<file path="config.mk">
export PLATFORM = ihp-sg13g2
export DESIGN_NAME = prefix_adder_pipe
export DESIGN_NICKNAME = d
export VERILOG_FILES = /design/src/rtl/prefix_adder_pipe.sv
export SDC_FILE = /design/constraint.sdc
export NUM_CORES = 1
export LEC_CHECK = 0
export BUFFER_PORTS_ARGS = -buffer_cell sg13g2_buf_4
export CORE_ASPECT_RATIO = 1.4
export CORE_MARGIN = 22
export CORE_UTILIZATION = 35
export DETAILED_ROUTE_END_ITERATION = 8
export HOLD_SLACK_MARGIN = 0.06
export PLACE_DENSITY_LB_ADDON = 0.15
export SLEW_MARGIN = 20
export SYNTH_ARGS = -nofsm -noshare
export SYNTH_HDL_FRONTEND = slang
export SYNTH_SLANG_ARGS = --single-unit
</file>
<file path="constraint.sdc">
create_clock -name clk -period 2.77 [get_ports clk]
set_input_delay 0.554 -clock clk [delete_from_list [all_inputs] [get_ports clk]]
set_output_delay 0.554 -clock clk [all_outputs]
set_load 0.02 [all_outputs]
</file>
<file path="src/rtl/prefix_adder_pipe.sv">
// Pipelined Kogge-Stone add/subtract unit with valid/ready flow control.
// The sideband tag and the carry, overflow and zero flags travel with each result.
module prefix_adder_pipe #(
  parameter int unsigned WIDTH            = 32,
  parameter int unsigned LEVELS_PER_STAGE = 2,
  parameter int unsigned TAG_W            = 4
) (
  input  logic             clk,
  input  logic             rst,
  input  logic             in_valid,
  output logic             in_ready,
  input  logic [WIDTH-1:0] x,
  input  logic [WIDTH-1:0] y,
  input  logic             cin,
  input  logic             op_sub,
  input  logic [TAG_W-1:0] in_tag,
  output logic             out_valid,
  input  logic             out_ready,
  output logic [WIDTH-1:0] sum,
  output logic             cout,
  output logic             ovf,
  output logic             zero,
  output logic [TAG_W-1:0] out_tag
);

  localparam int unsigned LOG_W = $clog2(WIDTH);
  localparam int unsigned NS    = (LOG_W + LEVELS_PER_STAGE - 1) / LEVELS_PER_STAGE;

  // Apply the prefix levels lo..hi-1 to a (G,P) vector.
  function automatic logic [2*WIDTH-1:0] ks_span(input logic [WIDTH-1:0] g_in,
                                                 input logic [WIDTH-1:0] p_in,
                                                 input int unsigned lo,
                                                 input int unsigned hi);
    logic [WIDTH-1:0] g, p, gn, pn;
    g = g_in;
    p = p_in;
    for (int unsigned l = 0; l < LOG_W; l++) begin
      if (l >= lo && l < hi) begin
        gn = g;
        pn = p;
        for (int unsigned i = 0; i < WIDTH; i++) begin
          if (i >= (32'd1 << l)) begin
            gn[i] = g[i] | (p[i] & g[i - (32'd1 << l)]);
            pn[i] = p[i] & p[i - (32'd1 << l)];
          end
        end
        g = gn;
        p = pn;
      end
    end
    return {g, p};
  endfunction

  logic [NS-1:0]                  vld_q, vld_d, c0_q, c0_d;
  logic [NS-1:0][WIDTH-1:0]       g_q, g_d, p_q, p_d, ph_q, ph_d;
  logic [NS-1:0][TAG_W-1:0]       tag_q, tag_d;
  logic                           out_valid_q, out_valid_d;
  logic [WIDTH-1:0]               sum_q, sum_d;
  logic                           cout_q, cout_d, ovf_q, ovf_d, zero_q, zero_d;
  logic [TAG_W-1:0]               out_tag_q, out_tag_d;

  logic                           advance_c, c0_in_c;
  logic [WIDTH-1:0]               b_c, gi_c, pi_c, g_t, p_t, carry_c, sum_c;

  // Pipeline moves as one unit; a stalled output freezes every stage.
  always_comb begin
    vld_d       = vld_q;
    c0_d        = c0_q;
    g_d         = g_q;
    p_d         = p_q;
    ph_d        = ph_q;
    tag_d       = tag_q;
    out_valid_d = out_valid_q;
    sum_d       = sum_q;
    cout_d      = cout_q;
    ovf_d       = ovf_q;
    zero_d      = zero_q;
    out_tag_d   = out_tag_q;
    g_t         = '0;
    p_t         = '0;

    advance_c = !out_valid_q || out_ready;
    b_c       = op_sub ? ~y : y;
    c0_in_c   = op_sub | cin;
    gi_c      = x & b_c;
    pi_c      = x ^ b_c;
    // Carry-in is merged into bit 0 so the prefix yields the carry into every bit directly.
    gi_c[0]   = gi_c[0] | (pi_c[0] & c0_in_c);

    {g_t, p_t} = ks_span(g_q[NS-1], p_q[NS-1], (NS-1) * LEVELS_PER_STAGE, LOG_W);
    carry_c    = {g_t[WIDTH-2:0], c0_q[NS-1]};
    sum_c      = ph_q[NS-1] ^ carry_c;

    if (advance_c) begin
      out_valid_d = vld_q[NS-1];
      sum_d       = sum_c;
      cout_d      = g_t[WIDTH-1];
      ovf_d       = carry_c[WIDTH-1] ^ g_t[WIDTH-1];
      zero_d      = (sum_c == '0);
      out_tag_d   = tag_q[NS-1];

      for (int unsigned s = 1; s < NS; s++) begin
        {g_t, p_t} = ks_span(g_q[s-1], p_q[s-1], (s-1) * LEVELS_PER_STAGE, s * LEVELS_PER_STAGE);
        vld_d[s]   = vld_q[s-1];
        c0_d[s]    = c0_q[s-1];
        g_d[s]     = g_t;
        p_d[s]     = p_t;
        ph_d[s]    = ph_q[s-1];
        tag_d[s]   = tag_q[s-1];
      end

      vld_d[0] = in_valid;
      if (in_valid) begin
        c0_d[0]  = c0_in_c;
        g_d[0]   = gi_c;
        p_d[0]   = pi_c;
        ph_d[0]  = pi_c;
        tag_d[0] = in_tag;
      end
    end
  end

  always_ff @(posedge clk) begin
    if (rst) begin
      vld_q       <= '0;
      c0_q        <= '0;
      g_q         <= '0;
      p_q         <= '0;
      ph_q        <= '0;
      tag_q       <= '0;
      out_valid_q <= 1'b0;
      sum_q       <= '0;
      cout_q      <= 1'b0;
      ovf_q       <= 1'b0;
      zero_q      <= 1'b0;
      out_tag_q   <= '0;
    end else begin
      vld_q       <= vld_d;
      c0_q        <= c0_d;
      g_q         <= g_d;
      p_q         <= p_d;
      ph_q        <= ph_d;
      tag_q       <= tag_d;
      out_valid_q <= out_valid_d;
      sum_q       <= sum_d;
      cout_q      <= cout_d;
      ovf_q       <= ovf_d;
      zero_q      <= zero_d;
      out_tag_q   <= out_tag_d;
    end
  end

  assign in_ready  = advance_c;
  assign out_valid = out_valid_q;
  assign sum       = sum_q;
  assign cout      = cout_q;
  assign ovf       = ovf_q;
  assign zero      = zero_q;
  assign out_tag   = out_tag_q;

endmodule

</file>
## Word level (Yosys, flattened, before mapping)

Index checks and enable logic that the tools add are counted.

- Mux-type cells: 1
- Bitwise operators: 379
- Reduce and logical (&&, ||, !) cells: 4

Operator list:

| operator | number |
|---|---|
| 1-bit bitwise AND | 243 |
| 1-bit OR | 131 |
| 32-bit XOR | 2 |
| 32-bit bitwise AND | 1 |
| 32-bit logical NOT | 1 |
| 32-bit 2-to-1 mux | 1 |
| 32-bit NOT | 1 |
| 2-bit AND reduction | 1 |
| 1-bit logical NOT | 1 |
| 1-bit logical OR | 1 |
| 1-bit XOR | 1 |

- Register bits after elaboration: 314
- Input port bits: 74
- Output and inout port bits: 41
- Logic and storage cells: 404

## Depth between registers and ports, before layout

Gate-level depths: netlist of the first run.

- Depth after elaboration: 5
- Gate-level depth with buffers: 9

## Least setup slack after synthesis of the first run

Ideal clock, no wire load.

- Path kind: input -> output
- Start: in out_ready
- End: out in_ready
- Data arrival time: 0.929 ns
- Required time: 2.216 ns
- Slack: 1.287 ns
- Stages: 5
- Buffers on the path: 3
- Cells stage by stage: nor2b_2 -> buf_8 -> inv_8 -> buf_4 -> buf_2

- Word-level cells in the longest chain between the ends: 1

RTL lines:

| element | RTL line | source |
|---|---|---|
| start, declared | 18 | `input logic out_ready,` |
| 1-bit logical OR | 82 | `advance_c = !out_valid_q \|\| out_ready;` |
| end, declared | 11 | `output logic in_ready,` |

No other way between the ends.

## Worst setup path in the final report of the first run

Ends and elaborated chain as after synthesis.

==> results of run 1 <==
-- power by group through the flow --
stage | Clock, mW | Combinational [mW] | Sequential [mW]
floorplan | 0 | 0.382 | 6.05
global placement | 0 | 0.531 | 6.11
detailed placement | 0 | 0.536 | 6.11
CTS | 3.94 | 0.539 | 6.06
global route | 4.10 | 0.608 | 6.08
finish | 3.90 | 0.535 | 6.06
-- layout by cell type, fill, tap and decap left out, types with 2 or more instances in the layout --
cell	count
nand3_1	50
a221oi_1	36
nand2b_1	7
nor2b_1	31
buf_1	150
nor4_2	3
and3_1	13
and2_1	6
dfrbpq_1	294
xnor2_1	49
nor3_1	35
buf_4	115
a21o_1	19
nand4_1	14
inv_1	29
o21ai_1	37
xor2_1	48
and4_1	2
nand3b_1	2
buf_16	49
a21oi_1	251
nor4_1	4
a22oi_1	24
nand2_1	329
tiehi	294
nor2_1	149
-- final cells by class --
type                            instances  area [um^2]
Clock buffer                           49         2220
Clock inverter                          1         7.26
Fill cell                            4594        42100
Inverter                               30          176
Multi-Input combinational cell       1111        10200
Sequential cell                       294        14400
Tie cell                              294         2130
Timing Repair Buffer                  266         2770
-- critical path, cell delays in order --
cell and delay [ns]:
buf_4 0.06, nor2b_2 0.20, inv_8 0.06, buf_1 0.19, buf_4 0.14
-- cell usage after synthesis --
| master | count | area (um^2) |
|---|---|---|
| a21o_1 | 19 | 241 |
| a21oi_1 | 251 | 2280 |
| a221oi_1 | 36 | 523 |
| a22oi_1 | 24 | 260 |
| and2_1 | 6 | 54.4 |
| and3_1 | 13 | 165 |
| and4_1 | 2 | 29.0 |
| buf_1 | 64 | 464 |
| buf_2 | 42 | 381 |
| buf_4 | 4 | 58.1 |
| buf_8 | 18 | 425 |
| dfrbpq_1 | 294 | 14400 |
| inv_1 | 29 | 158 |
| inv_8 | 1 | 18.1 |
| nand2_1 | 329 | 2390 |
| nand2b_1 | 7 | 63.5 |
| nand3_1 | 50 | 454 |
| nand3b_1 | 2 | 25.4 |
| nand4_1 | 14 | 152 |
| nor2_1 | 149 | 1080 |
| nor2b_1 | 31 | 281 |
| nor2b_2 | 1 | 12.7 |
| nor3_1 | 35 | 318 |
| nor4_1 | 4 | 43.5 |
| nor4_2 | 3 | 65.3 |
| o21ai_1 | 37 | 336 |
| or4_1 | 1 | 14.5 |
| tiehi | 1 | 7.26 |
| xnor2_1 | 49 | 711 |
| xor2_1 | 48 | 697 |
-- per-layer routing --
layer | up-vias | part of all wire | global-route usage
Metal1 | 6184 | - | -
Metal2 | 5103 | 0.54 | 0.183
Metal3 | 117 | 0.44 | 0.113
Metal4 | 0 | 0.017 | 0
Metal5 | - | 0 | 0
-- sequential cells by signal, indices dropped and copies added, names as in the netlist --
| name | flops |
|---|---|
| ph_q | 94 |
| cout | 1 |
| c0_q | 3 |
| g_q | 80 |
| ovf | 1 |
| sum | 32 |
| out_valid | 1 |
| out_tag | 4 |
| tag_q | 12 |
| vld_q | 3 |
| carry_c | 16 |
| zero | 1 |
| p_q | 46 |
-- cells by family (layout without fill, tap and decap cells) --
group | count (synthesis) | after routing
compound gates | 367 | 367
xor+xnor | 97 | 97
buf+inv | 158 | 346
flops | 294 | 294
other cells | 1 | 294
simple gates | 647 | 647
-- stage by stage --
stage	instances	setup WS, ns	util	instance area, um^2
5_1_grt	2045	0.898	0.431	31900
3_3_place_gp	1995	0.742	0.401	29700
3_5_place_dp	1995	0.716	0.401	29700
4_1_cts	2045	0.960	0.431	31900
6_report	2045	1.01	0.431	31900
2_1_floorplan	1857	1.29	-	28200
-- worst max path at each step --
| stage | startpoint | end | slack, ns | cells after the start |
|---|---|---|---|---|
| floorplan | out_ready | in_ready | 1.29 | 5 |
| global placement | out_ready | g_q[42] | 0.74 | 9 |
| detailed placement | out_ready | g_q[49] | 0.72 | 9 |
| CTS | out_ready | in_ready | 0.96 | 5 |
| global route | out_ready | g_q[45] | 0.90 | 9 |
| finish | out_ready | in_ready | 1.01 | 5 |
==> flow_summary.yaml, run 1 <==
clock_tree:
  cts_root_buffer: "buf_16"
  h-tree-depth: 3
  post-cts-setup-buffer-count: 0
  cts_buffers: 46
  cts_tree: "done"
  ctsResizeCount: 0
  clk_pin_slew_ns: 0.02
  cts.sinks: 294
  cts.path.max_buffers: 3
  clk_latency_ns: 0.28
  ctsHoldBuffers: 0
logic_synthesis:
  syn_area_mm2: 0.0261
  synth_warnings: 1
  synth_comb_area_leader: "simple AND/OR/NAND/NOR gates"
  yosys.area_share.xor_xnor: 0.0539
  synth.distinct_cells: 30
  synthMuxAreaShare: 0
  synthCells: 1564
  synth-simple-area-share: 0.197
  seq_area_frac_synth: 0.552
  synth.avg_cell_area_um2: 16.7
  ys_ff_latch: 294
  synth_compound_area_frac: 0.139
sta:
  slew_headroom: 0.844
  worst_pin_slew_ns: 0.391
  finalSetupViolations: 0
  drv_slew: 0
  hold_viol: 0
  timing.fmax_mhz: 567
  drv_fanout: 0
  whs_ns: 0.291
  rsz0062_at_grt: "false"
  finalCritPeriodShare: 0.637
  fin_setup_tns_ns: 0
  min_period_ns: 1.76
  fin_skew_ns: 0.00695
run_status:
  outcome: "finished clean"
die:
  initial_core_util: 0.353
  fp.dieArea_mm2: 0.101
  core_mm2: 0.0740
  rows: 85
  die-width_um: 275
  num_tap_cells: 0
  die_h_um: 367
  io_pins: 115
detailed_routing:
  wl_metal2_um: 29400
  drt_first_iter_violations: 492
  routed_wl_um: 54600
  routed_via_density: 5.58
  vias: 11400
  metal3_length_um: 24200
  wire_per_inst_um: 26.7
  antenna_left: 0
  metal4WireLength_um: 913
  dr.pass1.iters: 4
  drc: 0
global_route:
  grt_pass1_wl_um: 84200
  grt.total_usage: 0.0718
  antenna_found_initial: 0
  grt_max_degree: 9
  gr-total-overflow: 0
  grt_pass1_vias: 12300
power_and_ir_drop:
  ir_drop_v: 0.00859
  powerDensity_mw_per_mm2: 329
  power.share.clock: 0.371
  power.internal_mw: 8.76
  p_sw_mw: 1.73
  pwr-share-seq: 0.578
  switching_share: 0.165
  report.power.total_mw: 10.5
  power.leakage_nw: 2770
  comb_power_share: 0.051
finish:
  drive_above_1_share: 0.0836
  diodes: 0
  layout.nets: 2117
  areaGrowthSynthToFinish_pct: 22.2
critical_path:
  ff2ff_path_depth: 8
  worstPathArrival_ns: 1.21
  cp-start-kind: "primary input"
  end_kind: "output pin"
  r2r_start: "out_valid"
  crit_required_ns: 2.22
  criticalPathCategory: "primary input to output pin"
  reg2reg_to: "g_q[45]"
  regToRegSetupSlack_ns: 1.10
  crit_path_max_fanout: 8
place:
  post-dp-hpwl_um: 43600
  place_congestion: 0.505
  io_buffers: 114
hold_path:
  hold_class: "flop to flop"
  hp-start: "ph_q[35]"
  min_to: "ph_q[35]"
  holdPathStages: 2
job:
  max-cap-violations: 0
(Power assumes the default switching activity.)
==> run 2, diff against run 1 <==
==> constraint.sdc (replaced) <==
create_clock -name clk -period 1.84 [get_ports clk]
set_input_delay 0.368 -clock clk [delete_from_list [all_inputs] [get_ports clk]]
set_output_delay 0.368 -clock clk [all_outputs]
set_load 0.02 [all_outputs]
==> run 2 against run 1 <==
Effect of this change: first-iteration DRC count fell by 10%; clock power rose by 50%; register-to-register slack worse by 0.56 ns; clock skew fell by 0.0028 ns; total power rose by 50%; sequential power up 50%; critical path depth is the same; final cell count is 0.54% higher; combinational power is 54% higher; flip-flop and latch count stayed put; wire length increased by 0.29%; global-route usage barely moved; critical endpoint unchanged.
==> flow_summary.yaml, run 2 (synthesis results as in run 1) <==
critical_path:
  critPathTopFamily: "buffers and inverters"
  cp_cell_sequence: "nor2b_2 -> inv_8 -> buf_4 -> buf_1 -> buf_4"
  crit_top_cell: "buf_4"
  ff2ff_path_depth: 7
  critPathBufInv: 4
  crit_required_ns: 1.47
  regToRegSetupSlack_ns: 0.54
  worstPathArrival_ns: 1.03
  max_stage_delay_ns: 0.18
  reg2reg_to: "g_q[42]"
  criticalPathCategory: "flop to output pin"
  slowest_stage: "dfrbpq_1"
  crit_path_max_fanout: 7
  end_kind: "output pin"
  crit_cells: 5
  r2r_start: "out_valid"
  cp-start-kind: "flop"
clock_tree:
  ctsHoldBuffers: 0
  ctsResizeCount: 0
  cts_tree: "done"
  cts.sinks: 294
  clk_pin_slew_ns: 0.02
  cts_root_buffer: "buf_16"
  post-cts-setup-buffer-count: 0
  cts.path.max_buffers: 3
  cts_buffers: 46
  h-tree-depth: 3
  clk_latency_ns: 0.27
finish:
  final_cell_mix: "329 x nand2_1, 294 x dfrbpq_1, 294 x tiehi"
  seqCellArea_mm2: 0.0144
  drive_above_1_share: 0.0968
  multi_input_area_mm2: 0.0102
  largest_reg_flops: 94
  stdcell_count: 2056
  reg.largest.list: "ph_q x94, g_q x80, p_q x46"
  regMostFlops: "ph_q"
  areaGrowthSynthToFinish_pct: 23.1
  diodes: 0
  final_core_util: 0.434
  layout.nets: 2128
  final_common_cell: "nand2_1"
  final_design_area_no_fill_mm2: 0.0322
  n_fill_cell: 4546
power_and_ir_drop:
  p_sw_mw: 2.59
  comb_power_share: 0.052
  power.leakage_nw: 2770
  ir_drop_v: 0.0105
  report.power.total_mw: 15.8
  pwr-share-seq: 0.578
  power.internal_mw: 13.2
  switching_share: 0.164
  power.share.clock: 0.370
  powerDensity_mw_per_mm2: 491
run_status:
  outcome: "finished clean"
sta:
  min_period_ns: 1.40
  finalSetupViolations: 0
  worst_pin_slew_ns: 0.429
  drv_fanout: 0
  hold_viol: 0
  whs_ns: 0.269
  fin_setup_tns_ns: 0
  slew_headroom: 0.829
  finalCritPeriodShare: 0.762
  rsz0062_at_grt: "false"
  worst_slack_ns: 0.439
  timing.fmax_mhz: 714
  fin_skew_ns: 0.00418
  drv_slew: 0
global_route:
  grt.total_usage: 0.0720
  gr-total-overflow: 0
  grt_max_degree: 9
  antenna_found_initial: 0
  grt_pass1_vias: 12300
  grt_pass1_wl_um: 84500
die:
  core_mm2: 0.0740
  fp.dieArea_mm2: 0.101
  die-width_um: 275
  num_tap_cells: 0
  initial_core_util: 0.353
  die_h_um: 367
  rows: 85
  io_pins: 115
detailed_routing:
  routed_via_density: 5.52
  drc: 0
  antenna_left: 0
  metal4WireLength_um: 787
  drt_first_iter_violations: 443
  routed_wl_um: 54700
  metal3_length_um: 24000
  dr.pass1.iters: 4
  wire_per_inst_um: 26.6
  wl_metal2_um: 29900
  vias: 11300
place:
  io_buffers: 114
  dpl_cell_area_mm2: 0.0299
  dp.cells: 2006
  post-dp-hpwl_um: 43700
  pre_cts_slack_ns: 0.330
  place_congestion: 0.505
job:
  max-cap-violations: 0
hold_path:
  holdPathStages: 3
  hp-start: "in_tag[0]"
  hold_class: "primary input to flop"
  min_to: "tag_q[0]"
==> run 2: how the worst max path moves through the flow <==
stage,from,end
6_report,out_valid,in_ready
5_1_grt,out_valid,in_ready
4_1_cts,out_valid,in_ready
3_5_place_dp,out_ready,g_q[42]
3_3_place_gp,out_ready,g_q[42]
2_1_floorplan,out_ready,in_ready
==> run 2: final cells by class <==
cell class                 instances  area share
clock inverter                     1    0.000226
multi-input combinational       1111       0.317
tie                              294      0.0664
clock buffer                      49      0.0691
sequential                       294       0.448
inverter                          30     0.00547
timing repair buffer             277      0.0938
==> run 2: power by group through the flow <==
| stage | Combinational (mW) | Sequential (mW) | Clock (mW) |
|---|---|---|---|
| 6_report | 0.826 | 9.12 | 5.84 |
| 5_1_grt | 0.936 | 9.14 | 6.11 |
| 4_1_cts | 0.831 | 9.12 | 5.90 |
| 3_5_place_dp | 0.826 | 9.19 | 0 |
| 3_3_place_gp | 0.820 | 9.19 | 0 |
| 2_1_floorplan | 0.575 | 9.11 | 0 |
==> run 2: worst min-delay path: stages <==
cell     delay (ns)
buf_4          0.06
nand2_1        0.03
a21oi_1        0.05
==> run 2: metal layers <==
layer	vias up	part of all wire	track usage
Metal5	-	0	0
Metal4	0	0.014	0.000734
Metal3	120	0.44	0.111
Metal2	5018	0.55	0.184
Metal1	6207	-	-
==> run 3, diff against run 2 <==
--- a/config.mk
+++ b/config.mk
@@ -5,6 +5,7 @@
 export SDC_FILE = /design/constraint.sdc
 export NUM_CORES = 1
 export LEC_CHECK = 0
+export ABC_AREA = 1
 export BUFFER_PORTS_ARGS = -buffer_cell sg13g2_buf_4
 export CORE_ASPECT_RATIO = 1.4
 export CORE_MARGIN = 22
==> constraint.sdc (replaced) <==
create_clock -name clk -period 1.4 [get_ports clk]
set_input_delay 0.28 -clock clk [delete_from_list [all_inputs] [get_ports clk]]
set_output_delay 0.28 -clock clk [all_outputs]
set_load 0.02 [all_outputs]
==> run 3 against run 2 <==
Effect of this change: sequential power increased by 34%; final cell count grew 2.7%; sequential share of layout area decreased by 0.78 points; die area fell by 1.3%; worst setup slack worse by 0.31 ns; total power is 34% higher; first-iteration DRC count decreased by 4.7%; largest power group unchanged; highest routed layer unchanged.
==> flow_summary.yaml, run 3 <==
run_status:
  outcome: "finished clean"
detailed_routing:
  drc: 0
  wire_per_inst_um: 26.0
  vias: 11600
  drt_first_iter_violations: 422
  routed_wl_um: 55000
  routed_via_density: 5.48
  antenna_left: 0
  dr.pass1.iters: 5
critical_path:
  cp_cell_sequence: "nand2b_1 -> buf_4 -> buf_8 -> inv_4 -> buf_2 -> buf_8 -> buf_2 -> buf_1 -> nand2_1 -> a21oi_1"
  critPathTopFamily: "buffers and inverters"
  criticalPathCategory: "flop to flop"
  worstPathArrival_ns: 1.41
  critPathBufInv: 7
  end_kind: "flop"
  cp-start-kind: "flop"
  crit_path_max_fanout: 8
  max_stage_delay_ns: 0.18
  crit_required_ns: 1.54
  slowest_stage: "dfrbpq_1"
finish:
  layout.nets: 2183
  regMostFlops: "ph_q"
  final_core_util: 0.450
  n_fill_cell: 4444
  final_common_cell: "a21oi_1"
  drive_above_1_share: 0.113
  final_cell_mix: "339 x a21oi_1, 294 x dfrbpq_1, 294 x tiehi"
  largest_reg_flops: 94
  areaGrowthSynthToFinish_pct: 27.2
  diodes: 0
  reg.largest.list: "ph_q x94, g_q x80, p_q x46"
  seqCellArea_mm2: 0.0144
  multi_input_area_mm2: 0.00944
  stdcell_count: 2111
die:
  fp.dieArea_mm2: 0.0996
  rows: 84
  io_pins: 115
  initial_core_util: 0.354
  core_mm2: 0.0727
  die-width_um: 273
  die_h_um: 365
  num_tap_cells: 0
logic_synthesis:
  yosysMostFrequentCell: "a21oi_1"
  synth-main-ff-cell: "dfrbpq_1"
  synth_warnings: 1
  syn_area_mm2: 0.0257
  synth.avg_cell_area_um2: 16.4
  synth_top_cell_by_area: "dfrbpq_1"
  synthCells: 1564
  synth_area_leaders: "dfrbpq_1 56%, a21oi_1 12%, o21ai_1 6.4%"
  synth.distinct_cells: 30
  synth_common_cells: "339 x a21oi_1, 294 x dfrbpq_1, 208 x nand2_1"
  ys_ff_latch: 294
  seq_area_frac_synth: 0.560
  synth_top_area_frac: 0.560
hold_path:
  hold_class: "primary input to flop"
clock_tree:
  h-tree-depth: 3
  cts_root_buffer: "buf_16"
  cts.sinks: 294
  ctsHoldBuffers: 0
  clk_latency_ns: 0.27
  cts.path.max_buffers: 3
  cts_tree: "done"
  clk_pin_slew_ns: 0.02
  cts_buffers: 46
sta:
  timing.fmax_mhz: 788
  drv_slew: 0
  finalCritPeriodShare: 0.907
  hold_viol: 0
  min_period_ns: 1.27
  drv_fanout: 0
  worst_pin_slew_ns: 0.299
  fin_skew_ns: 0.00462
  worst_slack_ns: 0.130
  rsz0062_at_grt: "false"
  slew_headroom: 0.881
  finalSetupViolations: 0
  fin_setup_tns_ns: 0
global_route:
  antenna_found_initial: 0
  grt.total_usage: 0.0736
  grt_max_degree: 9
  grt_pass1_wl_um: 84600
  gr-total-overflow: 0
  grt_pass1_vias: 12500
place:
  place_congestion: 0.498
  dp.cells: 2060
  io_buffers: 114
  post-dp-hpwl_um: 44400
  pre_cts_slack_ns: -0.268
power_and_ir_drop:
  powerDensity_mw_per_mm2: 648
  ir_drop_v: 0.0119
  power.leakage_nw: 2670
  report.power.total_mw: 21.2
job:
  max-cap-violations: 0
## run 3: worst reg2reg max path, stage by stage, from the launching register on
cell,delay (ns)
dfrbpq_1,0.18
nand2b_1,0.06
buf_4,0.11
buf_8,0.09
inv_4,0.05
buf_2,0.13
buf_8,0.11
buf_2,0.08
buf_1,0.16
nand2_1,0.08
a21oi_1,0.09
## run 3: stage by stage
step                      cell area [um^2]  hold WS, ns
after global placement               30500        0.277
after CTS                            32700        0.161
after global routing                 32700        0.159
final                                32700        0.191
after detailed placement             30500        0.281
after floorplan                      27900        0.266
## run 3: cell type report
class | instances | share of cell area
Sequential cell | 294 | 0.440
Multi-Input combinational cell | 1030 | 0.289
Clock inverter | 1 | 0.000222
Tie cell | 294 | 0.0652
Clock buffer | 49 | 0.0679
Timing Repair Buffer | 311 | 0.116
Inverter | 132 | 0.0222
## run 3: final timing paths
path | start | end | slack (ns) | depth (start not counted)
setup / recovery | out_valid | p_q[89] | 0.13 | 10
setup reg to reg | out_valid | p_q[89] | 0.13 | 10
hold / removal | rst | g_q[8] | 0.19 | 2
hold reg to reg | ph_q[61] | ph_q[93] | 0.29 | 2
## run 3: logic make-up after synthesis
family / Yosys count / share of synthesized area
compound gates: 561 / 0.203
simple gates: 394 / 0.121
flops: 294 / 0.560
buf+inv: 239 / 0.0728
xor+xnor: 75 / 0.0423
other cells: 1 / 0.000282
## run 3: per-layer routing
layer   wire (um)  track usage
Metal2      29400        0.180
Metal4        899      0.00155
Metal3      24700        0.119
Metal5          0            0
## run 3: what timing repair did
action | 4_1_cts | 5_1_grt
setup buffers | 1 | 0
setup endpoints to repair | 15 | 2
resized for setup | 0 | 1
## run 3: where the power goes
part           switching [mW]  internal, mW  total, mW
Combinational           0.798         0.596       1.39
Clock                    2.56          5.09       7.65
Sequential              0.233          11.9       12.2
Total                    3.59          17.6       21.2
